File: src/rtl/alu_pkg.sv
// Shared definitions for the ALU execution sequencer: mode codes, status flag
// bit positions, FSM state encoding and the arithmetic-mode classifier.
package alu_pkg;

  localparam int DW = 8;
  localparam int MW = 4;

  localparam logic [MW-1:0] MODE_ADD  = 4'b0000;
  localparam logic [MW-1:0] MODE_SUB  = 4'b0001;
  localparam logic [MW-1:0] MODE_BUFA = 4'b0010;
  localparam logic [MW-1:0] MODE_OR   = 4'b0011;
  localparam logic [MW-1:0] MODE_AND  = 4'b0100;
  localparam logic [MW-1:0] MODE_XOR  = 4'b0101;
  localparam logic [MW-1:0] MODE_SHL  = 4'b0110;
  localparam logic [MW-1:0] MODE_ADC  = 4'b0111;
  localparam logic [MW-1:0] MODE_INC  = 4'b1000;
  localparam logic [MW-1:0] MODE_DEC  = 4'b1001;
  localparam logic [MW-1:0] MODE_SHR  = 4'b1010;
  localparam logic [MW-1:0] MODE_ROL  = 4'b1011;
  localparam logic [MW-1:0] MODE_ROR  = 4'b1100;
  localparam logic [MW-1:0] MODE_NOT  = 4'b1101;
  localparam logic [MW-1:0] MODE_BUFB = 4'b1110;
  localparam logic [MW-1:0] MODE_SBC  = 4'b1111;

  localparam int FLAG_Z = 3;
  localparam int FLAG_C = 2;
  localparam int FLAG_S = 1;
  localparam int FLAG_O = 0;

  typedef enum logic [2:0] {
    S_IDLE = 3'd0,
    S_RDA  = 3'd1,
    S_RDB  = 3'd2,
    S_EXEC = 3'd3,
    S_WB   = 3'd4
  } state_e;

  // Only arithmetic modes produce meaningful carry/overflow.
  function automatic logic is_arith(input logic [MW-1:0] m);
    return (m == MODE_ADD) || (m == MODE_SUB) || (m == MODE_ADC) ||
           (m == MODE_INC) || (m == MODE_DEC) || (m == MODE_SBC);
  endfunction

endpackage

File: src/rtl/alu_exec_status_update.sv
// Next status register: Z and S always follow the new flags, C and O only
// for arithmetic modes so logic/shift ops keep the previous carry/overflow.
module status_update
  import alu_pkg::*;
(
  input  logic [3:0]    sreg_old,
  input  logic [3:0]    flags_new,
  input  logic [MW-1:0] mode,
  output logic [3:0]    sreg_new
);

  always_comb begin
    sreg_new         = sreg_old;
    sreg_new[FLAG_Z] = flags_new[FLAG_Z];
    sreg_new[FLAG_S] = flags_new[FLAG_S];
    if (is_arith(mode)) begin
      sreg_new[FLAG_C] = flags_new[FLAG_C];
      sreg_new[FLAG_O] = flags_new[FLAG_O];
    end
  end

endmodule

File: src/rtl/alu_exec.sv
// Memory-to-memory ALU sequencer: reads two operands, drives an external
// combinational ALU, writes the result back and updates the status register.
//
// state | meaning
// IDLE  | waiting for start; inputs latched on accept
// RDA   | present addr_a to data memory
// RDB   | present addr_b; capture operand 1
// EXEC  | capture operand 2 (bypassed to ALU); capture result and flags
// WB    | write result if enabled; update sreg; pulse done
module alu_exec
  import alu_pkg::*;
(
  input  logic          clk,
  input  logic          rst,
  input  logic          start,
  input  logic [MW-1:0] mode,
  input  logic [DW-1:0] addr_a,
  input  logic [DW-1:0] addr_b,
  input  logic [DW-1:0] addr_d,
  input  logic          wb_en,
  output logic [DW-1:0] dmem_addr,
  output logic          dmem_we,
  output logic [DW-1:0] dmem_do,
  input  logic [DW-1:0] dmem_di,
  output logic          alu_e,
  output logic [MW-1:0] alu_mode,
  output logic [DW-1:0] alu_op1,
  output logic [DW-1:0] alu_op2,
  input  logic [DW-1:0] alu_out,
  input  logic [3:0]    alu_flags,
  output logic [3:0]    sreg,
  output logic          busy,
  output logic          done
);

  state_e        state_q, state_d;
  logic [MW-1:0] mode_q, mode_d;
  logic [DW-1:0] addr_a_q, addr_a_d;
  logic [DW-1:0] addr_b_q, addr_b_d;
  logic [DW-1:0] addr_d_q, addr_d_d;
  logic          wb_en_q, wb_en_d;
  logic [DW-1:0] op1_q, op1_d;
  logic [DW-1:0] op2_q, op2_d;
  logic [DW-1:0] res_q, res_d;
  logic [3:0]    flags_q, flags_d;
  logic [3:0]    sreg_q, sreg_d;
  logic [MW-1:0] alu_mode_q, alu_mode_d;
  logic [DW-1:0] alu_op1_q, alu_op1_d;
  logic [3:0]    sreg_upd;

  status_update u_status_update (
    .sreg_old  (sreg_q),
    .flags_new (flags_q),
    .mode      (mode_q),
    .sreg_new  (sreg_upd)
  );

  always_comb begin
    state_d    = state_q;
    mode_d     = mode_q;
    addr_a_d   = addr_a_q;
    addr_b_d   = addr_b_q;
    addr_d_d   = addr_d_q;
    wb_en_d    = wb_en_q;
    op1_d      = op1_q;
    op2_d      = op2_q;
    res_d      = res_q;
    flags_d    = flags_q;
    sreg_d     = sreg_q;
    alu_mode_d = alu_mode_q;
    alu_op1_d  = alu_op1_q;
    unique case (state_q)
      S_IDLE: begin
        if (start) begin
          state_d  = S_RDA;
          mode_d   = mode;
          addr_a_d = addr_a;
          addr_b_d = addr_b;
          addr_d_d = addr_d;
          wb_en_d  = wb_en;
        end
      end
      S_RDA: state_d = S_RDB;
      S_RDB: begin
        op1_d   = dmem_di;
        state_d = S_EXEC;
      end
      S_EXEC: begin
        // op2_q doubles as the held alu_op2 value once EXEC ends.
        op2_d      = dmem_di;
        res_d      = alu_out;
        flags_d    = alu_flags;
        alu_mode_d = mode_q;
        alu_op1_d  = op1_q;
        state_d    = S_WB;
      end
      S_WB: begin
        sreg_d  = sreg_upd;
        state_d = S_IDLE;
      end
      default: state_d = S_IDLE;
    endcase
  end

  always_comb begin
    dmem_addr = '0;
    unique case (state_q)
      S_RDA:   dmem_addr = addr_a_q;
      S_RDB:   dmem_addr = addr_b_q;
      S_WB:    dmem_addr = addr_d_q;
      default: dmem_addr = '0;
    endcase
  end

  assign alu_e    = (state_q == S_EXEC);
  assign alu_mode = alu_e ? mode_q  : alu_mode_q;
  assign alu_op1  = alu_e ? op1_q   : alu_op1_q;
  assign alu_op2  = alu_e ? dmem_di : op2_q;
  assign dmem_we  = (state_q == S_WB) && wb_en_q;
  assign dmem_do  = res_q;
  assign done     = (state_q == S_WB);
  assign busy     = (state_q != S_IDLE);
  assign sreg     = sreg_q;

  always_ff @(posedge clk) begin
    if (rst) begin
      state_q    <= S_IDLE;
      mode_q     <= '0;
      addr_a_q   <= '0;
      addr_b_q   <= '0;
      addr_d_q   <= '0;
      wb_en_q    <= 1'b0;
      op1_q      <= '0;
      op2_q      <= '0;
      res_q      <= '0;
      flags_q    <= '0;
      sreg_q     <= '0;
      alu_mode_q <= '0;
      alu_op1_q  <= '0;
    end else begin
      state_q    <= state_d;
      mode_q     <= mode_d;
      addr_a_q   <= addr_a_d;
      addr_b_q   <= addr_b_d;
      addr_d_q   <= addr_d_d;
      wb_en_q    <= wb_en_d;
      op1_q      <= op1_d;
      op2_q      <= op2_d;
      res_q      <= res_d;
      flags_q    <= flags_d;
      sreg_q     <= sreg_d;
      alu_mode_q <= alu_mode_d;
      alu_op1_q  <= alu_op1_d;
    end
  end

endmodule

File: config.mk
export PLATFORM = ihp-sg13g2
export DESIGN_NAME = alu_exec
export DESIGN_NICKNAME = d
export VERILOG_FILES = /design/src/rtl/alu_pkg.sv /design/src/rtl/alu_exec_status_update.sv /design/src/rtl/alu_exec.sv
export SDC_FILE = /design/constraint.sdc
export NUM_CORES = 1
export LEC_CHECK = 0
export BUFFER_PORTS_ARGS = -buffer_cell sg13g2_buf_2
export CORE_ASPECT_RATIO = 1.4
export CORE_MARGIN = 18
export CORE_UTILIZATION = 54
export DETAILED_ROUTE_END_ITERATION = 7
export PLACE_DENSITY = 0.81
export SYNTH_ARGS = -nofsm -noshare
export SYNTH_HDL_FRONTEND = slang
export SYNTH_HIERARCHICAL = 1
export SYNTH_SLANG_ARGS = --single-unit
File: constraint.sdc
create_clock -name clk -period 1.15 [get_ports clk]
set_input_delay 0.23 -clock clk [delete_from_list [all_inputs] [get_ports clk]]
set_output_delay 0.23 -clock clk [all_outputs]
set_load 0.01 [all_outputs]
After elaboration in Yosys (flattened, before gate mapping):

Index checks and enable logic that the tools add are counted.

* reductions and logical operators: 11
* multiplexer cells: 6
* equality and inequality tests: 10

Operators with widths (count)
* one-hot mux 8 bit (3 select lines): 1
* two-way mux 8 bit: 2
* == test 4 bit (second input constant): 3
* one-hot mux 3 bit (4 select lines): 1
* == test 3 x 2 -> 1 bit (second input constant): 2
* logical OR 1 bit: 5
* == test 4 x 1 -> 1 bit (second input constant): 1
* == test 4 x 3 -> 1 bit (second input constant): 1
* zero test 4 bit: 1
* two-way mux 4 bit: 1
* AND reduction 2 bit: 2
* == test 3 x 1 -> 1 bit (second input constant): 1
* == test 3 bit (second input constant): 1
* zero test 3 bit: 1
* two-way mux 3 bit: 1
* nonzero test 3 bit: 1
* != test 2 bit (second input constant): 1
* logical AND 1 bit: 1

* input bits: 52
* output and inout bits: 44
* word-level logic and storage cells: 41
* register bits: 76

Logic depth before layout (Yosys ltp):

Gate-level depths: netlist of the first run.

* depth after elaboration: 7
* mapped depth: 7
* depth with buffers taken out: 5

Hierarchy:

The synthesis of the first run kept the hierarchy.

By module, submodules not included
* alu_exec: instances 1, area an instance 6745.6 µm², sequential area each 3723.1 µm², cells an instance 347
* status_update: instances 1, area an instance 79.8 µm², sequential area each 0.0 µm², cells an instance 6

Worst setup path before layout of the first run:

No wires, ideal clock.

* kind: register to output
* from: register state_q[2]
* to: output port dmem_addr[1]
* required time: 0.920 ns
* data arrival time: 0.778 ns
* buffers on the path: 1
* slack: 0.142 ns
* stages on the path, launching flop included: 5
* path through: dfrbpq_1 nor2b_1 buf_1 a22oi_1 o21ai_1

* longest elaborated chain between the ends: 2
* elaborated cells on any way between the ends: 4

RTL lines
* start, declared: RTL line alu_exec.sv:36 `state_e state_q, state_d;`
* start signal, assigned: RTL line alu_exec.sv:141 `state_q <= state_d;`
* == test 3 bit, or another cell as far along: RTL line alu_exec.sv:107 `unique case (state_q)`
* one-hot mux 8 bit (3 select lines) (*): RTL line alu_exec.sv:107
* end, declared: RTL line alu_exec.sv:21 `output logic [DW-1:0] dmem_addr,`

Every way passes the cells marked *; elsewhere a longest branch is shown, timed or not.

Final worst setup path of the first run:

* from: register state_q[1]
* to: output port alu_op1[3]

* longest elaborated chain between the ends: 2

RTL lines
* == test 3 x 2 -> 1 bit: RTL line alu_exec.sv:115 `assign alu_e = (state_q == S_EXEC);`
* two-way mux 8 bit
* end, declared: RTL line alu_exec.sv:27 `output logic [DW-1:0] alu_op1,`

Every way passes these cells.

==> results.txt, run 1 <==
----------------------------------------------------
[Run status]
  Result of the run ... complete, but fails checks
  Violations in the final reports ... fanout limit, setup timing

[Setup path]
  Cell chain of the critical path ... nand3b_1 > buf_8 > buf_1 > mux2_1 > buf_2
  Data required time of the worst path ... 0.92 ns
  Highest net fanout along the worst path ... 8
  Largest stage delay on the critical path ... 0.21 ns
  Reg2Reg Launch Point ... state_q[1]
  Kind of start point of the critical path ... flop
  Highest-delay cell along the critical path ... sg13g2_dfrbpq_2
  CP Class ... reg2out
  Arrival time at the worst endpoint ... approximately 1.2 ns
  Worst setup startpoint ... state_q[1]
  Critical path endpoint category ... output pin

[Yosys]
  Synth warn ... 4
  Commonest register cell after synthesis ... sg13g2_dfrbpq_1
  Count of state elements after synthesis ... 76
  Mapped cell area ... approximately 0.007 mm2
  Distinct cells, synth ... 22
  Largest cells by area after synthesis ... sg13g2_dfrbpq_1 55%, sg13g2_mux2_1 16%, sg13g2_nor2b_1 13%
  Synthesized area per cell ... 19.3 um2
  Largest area contributor in the synthesized netlist ... sg13g2_dfrbpq_1
  Share of the yosys chip area belonging to registers ... 0.545
  Cells after synthesis ... roughly 350
  Area share of the largest cell type after synthesis ... 0.545

[Clock tree]
  Maximum buffer depth of the clock tree ... 2
  Clock latency on the worst-skew pair ... around 0.33 ns
  Number of H-tree levels ... 4
  Num CTS Buffers ... 17
  CTS clk-pin slew, worst paths ... approximately 0.040 ns
  CTS tree ... built
  Root Buffer Master ... sg13g2_buf_4
  TritonCTS sink count ... 76

[Floorplan]
  Cell row count ... 34
  Count of pins on the block boundary ... between 90 and 100
  Tap cell count ... 0
  Overall die width ... 131 um
  Placeable core region ... ~0.012 mm2
  Floorplan die area ... 0.0221 mm2
  Starting utilization of the core area ... 0.562
  Chip height ... roughly 170 um

[Power]
  Logic gate share of total power ... 0.118
  Max rail drop VDD ... between 5 and 6 mV
  P_int ... between 5000 and 6000 uW
  Psw ... ~1000 uW
  Share of total power in sequential cells ... 0.604
  Switching share of total power ... 0.166
  Clock power share ... 0.278
  Leakage power ... ~0.25 uW
  Power per Cell Area ... between 600 and 700 mW/mm2

[STA]
  F_max ... roughly 730 MHz
  Setup clock skew after layout ... 0.00426 ns
  Total count of max-transition violations in the final report ... 0
  Least-Margin Pin Slew ... about 0.23 ns
  Crit path time final ... ~1.4 ns
  Number of failing setup endpoints in the final timing report ... 39
  Worst hold slack ... between 0.07 and 0.08 ns
  Worst-case setup margin in the final layout ... -0.228 ns
  Period Utilization, post-route ... 1.20
  Unrepaired setup endpoints after global routing ... true
  Final number of hold-violating endpoints ... 0
  Max-fanout violation count ... 1
  Relative slew slack ... 0.910

[Route]
  Total wirelength of the detailed-routed design ... about 14 mm
  Number of DRC violations after detailed-routing iteration 0 ... ~140
  Detailed-route wire length per cell ... 22.8 um
  First drt pass iteration count ... 4
  Average vias per placed instance ... approximately 5
  Overall via count from detail_route ... 3048
  Number of nets with antenna violations after detailed routing ... 0
  Number of remaining DRC errors ... 0

[Place]
  Detailed Place HPWL ... roughly 10 mm
  Final RePlAce weighted congestion ... approximately 0.54
  Pre-CTS worst setup slack ... roughly 0.0022 ns
  Number of buffers inserted by port buffering ... 95

[Cells and area]
  Area growth from synthesis to final layout ... 37.3%
  Nets@finish ... between 600 and 700
  Layout fillers ... approximately 500
  Share of the core filled with cells in the final layout ... 0.771
  Total area of sequential cells ... 0.00373 mm2
  Share of layout cells above drive strength 1 ... 0.250
  Antenna diode instance count ... 0
  Total area of multi-input combinational cells ... between 0.002 and 0.003 mm2

[Global route]
  Maximum number of pins on one net before global-route repair ... 17
  Global-route wire length before repair ... roughly 20 mm
  Number of global-route vias before repair ... 3137
  Initial antenna violation count ... 0
  Congestion Overflow GR ... 0
  Total track usage ... 0.0838

[Worst hold path]
  Beginning of the worst hold path ... alu_out[4]
  Type of the worst min-delay path ... in2reg

[Job]
  Max_cap viols ... 0

----------------------------------------------------
==> final cells by class <==
type	instances	share of cell area
Inverter	3	0.00310
Clock inverter	4	0.00232
Clock buffer	17	0.0418
Multi-Input combinational cell	243	0.296
Timing Repair Buffer	177	0.200
Tie cell	76	0.0589
Sequential cell	76	0.398
==> synth_stat cells, types with 2 or more instances <==
master / instances
sg13g2_nand3_1: 24
sg13g2_mux2_1: 60
sg13g2_nand2b_1: 2
sg13g2_a21oi_1: 16
sg13g2_dfrbpq_1: 76
sg13g2_buf_2: 4
sg13g2_o21ai_1: 13
sg13g2_a22oi_1: 8
sg13g2_inv_1: 3
sg13g2_buf_8: 5
sg13g2_nor2b_1: 96
sg13g2_buf_4: 2
sg13g2_buf_1: 19
sg13g2_nand2_1: 12
sg13g2_nor2_1: 5
sg13g2_nand2_2: 2
==> power by group through the flow <==
stage               logic (uW)  registers (uW)  clock network [uW]
detailed placement         636            3830                   0
finish                     740            3800                1740
floorplan                  442            3810                   0
CTS                        687            3800                1780
global placement           622            3830                   0
global route               798            3800                1890
==> metrics by stage <==
stage / total power (uW) / setup TNS (ns) / std cells / area (um2)
finish: 6280 / -5.87 / 596 / 9370
CTS: 6260 / -6.20 / 574 / 9020
floorplan: 4250 / 0 / 428 / 7370
global route: 6490 / -9.99 / 596 / 9370
detailed placement: 4470 / 0 / 545 / 8420
global placement: 4450 / 0 / 544 / 8420
==> kinds of logic (layout without fill, tap and decap cells) <==
family | count (synthesis) | count (layout) | synth area share
other | 1 | 76 | 0.00106
flip-flops | 76 | 76 | 0.545
buffers and inverters | 33 | 201 | 0.0494
XOR/XNOR | 1 | 1 | 0.00213
multiplexers | 60 | 60 | 0.159
AND/OR/NAND/NOR | 145 | 145 | 0.191
AO/OA/AOI/OAI | 37 | 37 | 0.0513
==> what timing repair did <==
action                     CTS  global route
setup endpoints to repair   32            43
setup buffers                8            23
resized for setup           24            16
pin swaps                    9            15
hold buffers                 0             0
==> critical path, delay by kind of cell (launching register included) <==
kind / cells / cell delay [ns]
buf+inv: 3 / 0.32
flops: 1 / 0.21
mux: 1 / 0.16
simple gates: 1 / 0.13
==> registers in the layout (all words and copies together), names as in the netlist <==
register / count
addr_d_q: 8
wb_en_q: 1
mode_q: 4
op2_q: 8
alu_mode_q: 4
flags_q: 4
addr_a_q: 8
state_q: 3
addr_b_q: 8
sreg: 4
dmem_do: 8
op1_q: 8
alu_op1_q: 8
==> path summary, 6_finish.rpt <==
kind / slack (ns) / endpoint / cells past startpoint
max reg2reg: -0.02 / dmem_do[2] / 10
max: -0.23 / alu_op1[3] / 5
min reg2reg: 0.29 / dmem_do[2] / 2
min: 0.08 / dmem_do[4] / 3
==> cells in the final DEF (no fill, tap or decap) <==
| master | count |
|---|---|
| sg13g2_tiehi | 76 |
| sg13g2_nor4_2 | 1 |
| sg13g2_nand3b_1 | 1 |
| sg13g2_buf_8 | 30 |
| sg13g2_nor2b_2 | 2 |
| sg13g2_nand2_2 | 2 |
| sg13g2_buf_2 | 99 |
| sg13g2_o21ai_1 | 13 |
| sg13g2_inv_1 | 6 |
| sg13g2_buf_16 | 4 |
| sg13g2_nor2_1 | 3 |
| sg13g2_and2_1 | 1 |
| sg13g2_buf_4 | 5 |
| sg13g2_inv_8 | 1 |
| sg13g2_nor2_2 | 2 |
| sg13g2_nand2_1 | 12 |
| sg13g2_mux2_1 | 60 |
| sg13g2_buf_1 | 56 |
| sg13g2_nor3_1 | 1 |
| sg13g2_dfrbpq_2 | 3 |
| sg13g2_xnor2_1 | 1 |
| sg13g2_nor2b_1 | 94 |
| sg13g2_nand2b_1 | 2 |
| sg13g2_dfrbpq_1 | 73 |
| sg13g2_a21oi_1 | 16 |
| sg13g2_a22oi_1 | 8 |
| sg13g2_nand3_1 | 24 |
==> metal layers <==
metal | vias up | routed length, um | GRT usage
Metal3 | 44 | 5310 | 0.119
Metal5 | - | 7 | 0
Metal4 | 2 | 229 | 0
Metal1 | 1656 | - | -
Metal2 | 1346 | 8030 | 0.232
Power figures use the tool's default switching activity.
==> run 2, diff against run 1 <==
- ABC_CLOCK_PERIOD_IN_PS: not set -> 1150
- SKIP_LAST_GASP: not set -> 1
==> results.txt, run 2 (same netlist as run 1, synthesis figures left out) <==
----------------------------------------------------
[Run status]
  Result of the run ... complete, but fails checks (unchanged)
  Violations in the final reports ... fanout limit, setup timing (unchanged)

[Route]
  Number of remaining DRC errors ... 0 (unchanged)
  Average vias per placed instance ... 5.09 (was 5.11)
  First drt pass iteration count ... 4 (unchanged)
  Detailed-route wire length per cell ... 23.1 um (was 22.8 um)
  Overall via count from detail_route ... 3040 (was 3048)
  Total wirelength of the detailed-routed design ... 13.8 mm (was 13.6 mm)
  Number of DRC violations after detailed-routing iteration 0 ... 120 (was 144)
  Number of nets with antenna violations after detailed routing ... 0 (unchanged)

[STA]
  Crit path time final ... 1.39 ns (was 1.38 ns)
  Least-Margin Pin Slew ... 0.217 ns (was 0.225 ns)
  Relative slew slack ... 0.913 (was 0.910)
  Unrepaired setup endpoints after global routing ... true (unchanged)
  Worst-case setup margin in the final layout ... -0.242 ns (was -0.228 ns)
  Max-fanout violation count ... 1 (unchanged)
  Final number of hold-violating endpoints ... 0 (unchanged)
  Setup clock skew after layout ... 0.00352 ns (was 0.00426 ns)
  Number of failing setup endpoints in the final timing report ... 41 (was 39)
  Total count of max-transition violations in the final report ... 0 (unchanged)
  Period Utilization, post-route ... 1.21 (was 1.20)
  F_max ... 718 MHz (was 726 MHz)

[Cells and area]
  Final non-filler cell total ... 597 (was 596)
  Share of layout cells above drive strength 1 ... 0.245 (was 0.250)
  Nets@finish ... 647 (was 646)
  Most common library cell in the layout ignoring fill and taps ... sg13g2_buf_2 (unchanged)
  Antenna diode instance count ... 0 (unchanged)
  Total non-filler cell area in the finished layout ... 0.00932 mm2 (was 0.00937 mm2)
  Share of the core filled with cells in the final layout ... 0.767 (was 0.771)
  Highest-count cells in the layout ignoring fill and taps ... 100 x sg13g2_buf_2, 94 x sg13g2_nor2b_1, 76 x sg13g2_tiehi, 73 x sg13g2_dfrbpq_1, 60 x sg13g2_mux2_1 (was 99 x sg13g2_buf_2, 94 x sg13g2_nor2b_1, 76 x sg13g2_tiehi, 73 x sg13g2_dfrbpq_1, 60 x sg13g2_mux2_1)
  Area growth from synthesis to final layout ... 36.5% (was 37.3%)

[Floorplan]
  Placeable core region ... 0.0122 mm2 (unchanged)
  Floorplan die area ... 0.0221 mm2 (unchanged)
  Chip height ... 169 um (unchanged)
  Cell row count ... 34 (unchanged)
  Tap cell count ... 0 (unchanged)
  Overall die width ... 131 um (unchanged)
  Count of pins on the block boundary ... 96 (unchanged)
  Starting utilization of the core area ... 0.562 (unchanged)

[Clock tree]
  CTS clk-pin slew, worst paths ... 0.03 ns (was 0.04 ns)
  Number of H-tree levels ... 4 (unchanged)
  Root Buffer Master ... sg13g2_buf_4 (unchanged)
  TritonCTS sink count ... 76 (unchanged)
  Maximum buffer depth of the clock tree ... 2 (unchanged)
  CTS tree ... built (unchanged)
  Clock latency on the worst-skew pair ... 0.33 ns (about the same)
  Num CTS Buffers ... 17 (unchanged)

[Setup path]
  Highest net fanout along the worst path ... 8 (unchanged)
  Cell count of the worst reg-to-reg path ... 6 (was 10)
  CP Class ... reg2out (unchanged)
  Worst setup path endpoint ... dmem_addr[4] (was alu_op1[3])
  Arrival time at the worst endpoint ... 1.16 ns (was 1.15 ns)
  End of the worst register-to-register path ... wb_en_q (was dmem_do[2])
  Data required time of the worst path ... 0.92 ns (about the same)
  Setup slack, reg-to-reg ... -0.02 ns (about the same)
  Critical path endpoint category ... output pin (unchanged)
  Kind of start point of the critical path ... flop (unchanged)
  Reg2Reg Launch Point ... state_q[2] (was state_q[1])
  Worst setup startpoint ... state_q[2] (was state_q[1])

[Power]
  Power, Total ... 6270 uW (was 6280 uW)
  Leakage power ... 0.249 uW (was 0.248 uW)
  Power per Cell Area ... 673 mW/mm2 (was 670 mW/mm2)
  Max rail drop VDD ... 6.11 mV (was 5.54 mV)

[Job]
  Max_cap viols ... 0 (unchanged)

[Place]
  Detailed Place HPWL ... 10.2 mm (unchanged)
  Number of placed instances, taps included ... 545 (unchanged)
  Number of buffers inserted by port buffering ... 95 (unchanged)
  Final RePlAce weighted congestion ... 0.543 (unchanged)
  Placed cell area ... 0.00842 mm2 (unchanged)
  Pre-CTS worst setup slack ... 0.00217 ns (unchanged)

[Global route]
  Global-route wire length before repair ... 20.4 mm (unchanged)
  Total track usage ... 0.0840 (was 0.0838)
  Maximum number of pins on one net before global-route repair ... 17 (unchanged)
  Number of global-route vias before repair ... 3113 (was 3137)
  Congestion Overflow GR ... 0 (unchanged)
  Initial antenna violation count ... 0 (unchanged)

[Worst hold path]
  Type of the worst min-delay path ... in2reg (unchanged)
  Count of cells along the worst hold path ... 3 (unchanged)

----------------------------------------------------
[run 2: critical path: stages (launching register included)]
cell and delay [ns]:
sg13g2_dfrbpq_2 0.21, sg13g2_buf_8 0.08, sg13g2_nor2b_2 0.08, sg13g2_buf_8 0.11, sg13g2_buf_1 0.07, sg13g2_a22oi_1 0.05, sg13g2_o21ai_1 0.11, sg13g2_buf_2 0.12
[run 2: how the worst min path moves through the flow]
stage | slack [ns] | start | endpoint
final | 0.08 | alu_out[4] | dmem_do[4]
after global placement | 0.29 | flags_q[1] | flags_q[1]
after CTS | 0.06 | alu_out[5] | dmem_do[5]
after floorplan | 0.27 | flags_q[1] | flags_q[1]
after global routing | 0.04 | alu_out[5] | dmem_do[5]
after detailed placement | 0.29 | flags_q[2] | flags_q[2]
[run 2: where the power goes]
| part | internal [uW] | switching [uW] |
|---|---|---|
| logic | 415 | 306 |
| clock network | 1060 | 689 |
| registers | 3750 | 48.2 |
| total | 5220 | 1040 |
[run 2: routing by layer]
layer | part of all wire | routed length, um | track usage
Metal2 | 0.59 | 8170 | 0.233
Metal3 | 0.39 | 5370 | 0.118
Metal4 | 0.016 | 215 | 0
Metal5 | 0 | 0 | 0
[run 2: layout make-up]
class | instances | area [um2]
multi-input combinational | 243 | 2770
timing repair buffer | 178 | 1830
inverter | 3 | 16.3
tie | 76 | 552
clock buffer | 17 | 392
fill | 500 | 2840
sequential | 76 | 3730
clock inverter | 4 | 21.8
[run 2: per-stage QoR]
step                      TNS [ns]  hold slack, ns
after global placement           0           0.286
after floorplan                  0           0.273
after detailed placement         0           0.289
after global routing         -9.90          0.0427
final                        -6.29          0.0752
after CTS                    -7.58          0.0622
[run 2: what timing repair did]
action                     in CTS  in global routing
pin swaps                       8                  8
gates resized for setup        18                 15
setup buffers                   8                 28
setup endpoints to repair      32                 43
hold buffers                    0                  0
==> run 3, diff against run 2 <==
- CORE_UTILIZATION: 54 -> 30
- PLACE_DENSITY: 0.81 -> not set
==> results.txt, run 3 (same netlist as run 1, synthesis figures left out) <==
----------------------------------------------------
[Route]
  First drt pass iteration count ... 6 (was 4)
  Number of nets with antenna violations after detailed routing ... 0 (unchanged)
  Number of DRC violations after detailed-routing iteration 0 ... 126 (was 120)
  Average vias per placed instance ... 4.98 (was 5.09)
  Detailed-route wire length per cell ... 23.7 um (was 23.1 um)
  Total wirelength of the detailed-routed design ... 14.2 mm (was 13.8 mm)
  Number of remaining DRC errors ... 0 (unchanged)
  Overall via count from detail_route ... 2986 (was 3040)

[Floorplan]
  Starting utilization of the core area ... 0.309 (was 0.562)
  Placeable core region ... 0.0221 mm2 (was 0.0122 mm2)
  Tap cell count ... 0 (unchanged)
  Floorplan die area ... 0.0351 mm2 (was 0.0221 mm2)
  Chip height ... 214 um (was 169 um)
  Count of pins on the block boundary ... 96 (unchanged)
  Cell row count ... 46 (was 34)
  Overall die width ... 163 um (was 131 um)

[Worst hold path]
  Type of the worst min-delay path ... in2reg (unchanged)

[Place]
  Number of buffers inserted by port buffering ... 95 (unchanged)
  Detailed Place HPWL ... 11.3 mm (was 10.2 mm)
  Final RePlAce weighted congestion ... 0.516 (was 0.543)
  Number of placed instances, taps included ... 552 (was 545)

[Global route]
  Highest-utilization routing layer at the global route stage ... Metal2 (unchanged)
  Global routing usage on Metal4 ... 0.000909 (was 0)
  Total track usage ... 0.0570 (was 0.0840)
  Number of global-route vias before repair ... 3189 (was 3113)
  Global-route wire length before repair ... 21.6 mm (was 20.4 mm)
  Maximum number of pins on one net before global-route repair ... 17 (unchanged)
  Metal2 GRT Util ... 0.146 (was 0.233)
  Global routing Metal3 resource utilization ... 0.0875 (was 0.118)
  Initial antenna violation count ... 0 (unchanged)
  Congestion Overflow GR ... 0 (unchanged)

[Clock tree]
  TritonCTS sink count ... 76 (unchanged)
  CTS clk-pin slew, worst paths ... 0.03 ns (about the same)
  Maximum buffer depth of the clock tree ... 2 (unchanged)
  Num CTS Buffers ... 17 (unchanged)
  CTS tree ... built (unchanged)
  Number of H-tree levels ... 4 (unchanged)
  Hold buffer count at CTS ... 0 (unchanged)
  Root Buffer Master ... sg13g2_buf_8 (was sg13g2_buf_4)
  Clock latency on the worst-skew pair ... 0.30 ns (was 0.33 ns)

[STA]
  F_max ... 730 MHz (was 718 MHz)
  Unrepaired setup endpoints after global routing ... true (unchanged)
  TNS Setup ... -5.89 ns (was -6.29 ns)
  Total count of max-transition violations in the final report ... 0 (unchanged)
  Least-Margin Pin Slew ... 0.218 ns (was 0.217 ns)
  Number of failing setup endpoints in the final timing report ... 32 (was 41)
  Relative slew slack ... 0.913 (about the same)
  Crit path time final ... 1.37 ns (was 1.39 ns)
  Final number of hold-violating endpoints ... 0 (unchanged)
  Setup clock skew after layout ... 0.00658 ns (was 0.00352 ns)
  Max-fanout violation count ... 1 (unchanged)
  Worst-case setup margin in the final layout ... -0.220 ns (was -0.242 ns)
  Period Utilization, post-route ... 1.19 (was 1.21)

[Cells and area]
  Total area of multi-input combinational cells ... 0.00277 mm2 (unchanged)
  Nets@finish ... 650 (was 647)
  Total area of sequential cells ... 0.00373 mm2 (about the same)
  Area growth from synthesis to final layout ... 40.4% (was 36.5%)
  Antenna diode instance count ... 0 (unchanged)
  Most common library cell in the layout ignoring fill and taps ... sg13g2_buf_2 (unchanged)
  Layout fillers ... 1357 (was 500)
  Share of layout cells above drive strength 1 ... 0.245 (about the same)
  Final non-filler cell total ... 600 (was 597)
  Highest-count cells in the layout ignoring fill and taps ... 105 x sg13g2_buf_2, 94 x sg13g2_nor2b_1, 76 x sg13g2_tiehi, 74 x sg13g2_dfrbpq_1 (was 100 x sg13g2_buf_2, 94 x sg13g2_nor2b_1, 76 x sg13g2_tiehi, 73 x sg13g2_dfrbpq_1, 60 x sg13g2_mux2_1)

[Setup path]
  Highest net fanout along the worst path ... 5 (was 8)
  Data required time of the worst path ... 0.92 ns (about the same)
  CP Class ... reg2out (unchanged)
  Kind of start point of the critical path ... flop (unchanged)
  Reg2Reg Launch Point ... state_q[0] (was state_q[2])
  Worst setup startpoint ... state_q[1] (was state_q[2])
  End of the worst register-to-register path ... flags_q[3] (was wb_en_q)
  Setup slack, reg-to-reg ... 0 ns (was -0.02 ns)
  Arrival time at the worst endpoint ... 1.14 ns (was 1.16 ns)
  Worst setup path endpoint ... dmem_addr[1] (was dmem_addr[4])
  Cell count of the worst reg-to-reg path ... 5 (was 6)
  Critical path endpoint category ... output pin (unchanged)

[Power]
  Power per Cell Area ... 780 mW/mm2 (was 673 mW/mm2)
  Max rail drop VDD ... 9.63 mV (was 6.11 mV)
  Leakage power ... 0.843 uW (was 0.249 uW)

[Job]
  Max_cap viols ... 0 (unchanged)

[Run status]
  Violations in the final reports ... fanout limit, setup timing (unchanged)
  Result of the run ... complete, but fails checks (unchanged)

----------------------------------------------------
[run 3: layout make-up]
| class | instances | share of cell area |
|---|---|---|
| timing repair buffer | 181 | 0.182 |
| tie | 76 | 0.0576 |
| sequential | 76 | 0.389 |
| clock buffer | 17 | 0.0782 |
| multi-input combinational | 243 | 0.289 |
| inverter | 3 | 0.00170 |
| clock inverter | 4 | 0.00227 |
[run 3: where the power goes]
part / switching (uW) / internal [uW]
logic: 300 / 410
registers: 49.1 / 3750
clock network: 872 / 2090
total: 1220 / 6250
[run 3: critical path: stages (launching register included)]
cell	delay, ns
sg13g2_dfrbpq_2	0.20
sg13g2_nor2b_2	0.14
sg13g2_buf_8	0.10
sg13g2_a22oi_1	0.05
sg13g2_o21ai_1	0.20
sg13g2_buf_2	0.15
[run 3: worst min path at each step]
stage	startpoint	to	depth (start not counted)
global placement	dmem_do[6]	dmem_do[6]	2
floorplan	flags_q[1]	flags_q[1]	2
finish	alu_out[6]	dmem_do[6]	3
CTS	alu_out[6]	dmem_do[6]	3
detailed placement	dmem_do[5]	dmem_do[5]	2
global route	alu_out[6]	dmem_do[6]	3
[run 3: repair_timing]
item	4_1_cts	5_1_grt
gates cloned	0	0
pin swaps	7	9
setup buffers	30	3
endpoints found under the setup margin	32	70
gates resized for setup	17	14
[run 3: routing by layer]
metal   part of all wire  wire length, um  vias to the layer above
Metal1                 -                -                     1670
Metal2              0.55             7820                     1276
Metal3              0.43             6150                       40
Metal4             0.016              227                        0
Metal5                 0                0                        -
[run 3: metrics by stage]
| stage | worst slack [ns] | hold WS [ns] | total power (uW) | utilization | area [um2] |
|---|---|---|---|---|---|
| 6_report | -0.220 | 0.117 | 7480 | 0.433 | 9580 |
| 5_1_grt | -0.310 | 0.0974 | 7720 | 0.433 | 9580 |
| 4_1_cts | -0.243 | 0.0961 | 7520 | 0.430 | 9510 |
| 3_5_place_dp | -0.0169 | 0.290 | 4470 | 0.381 | 8440 |
| 3_3_place_gp | -0.00114 | 0.286 | 4460 | 0.381 | 8440 |
| 2_1_floorplan | 0.142 | 0.273 | 4250 | - | 7370 |
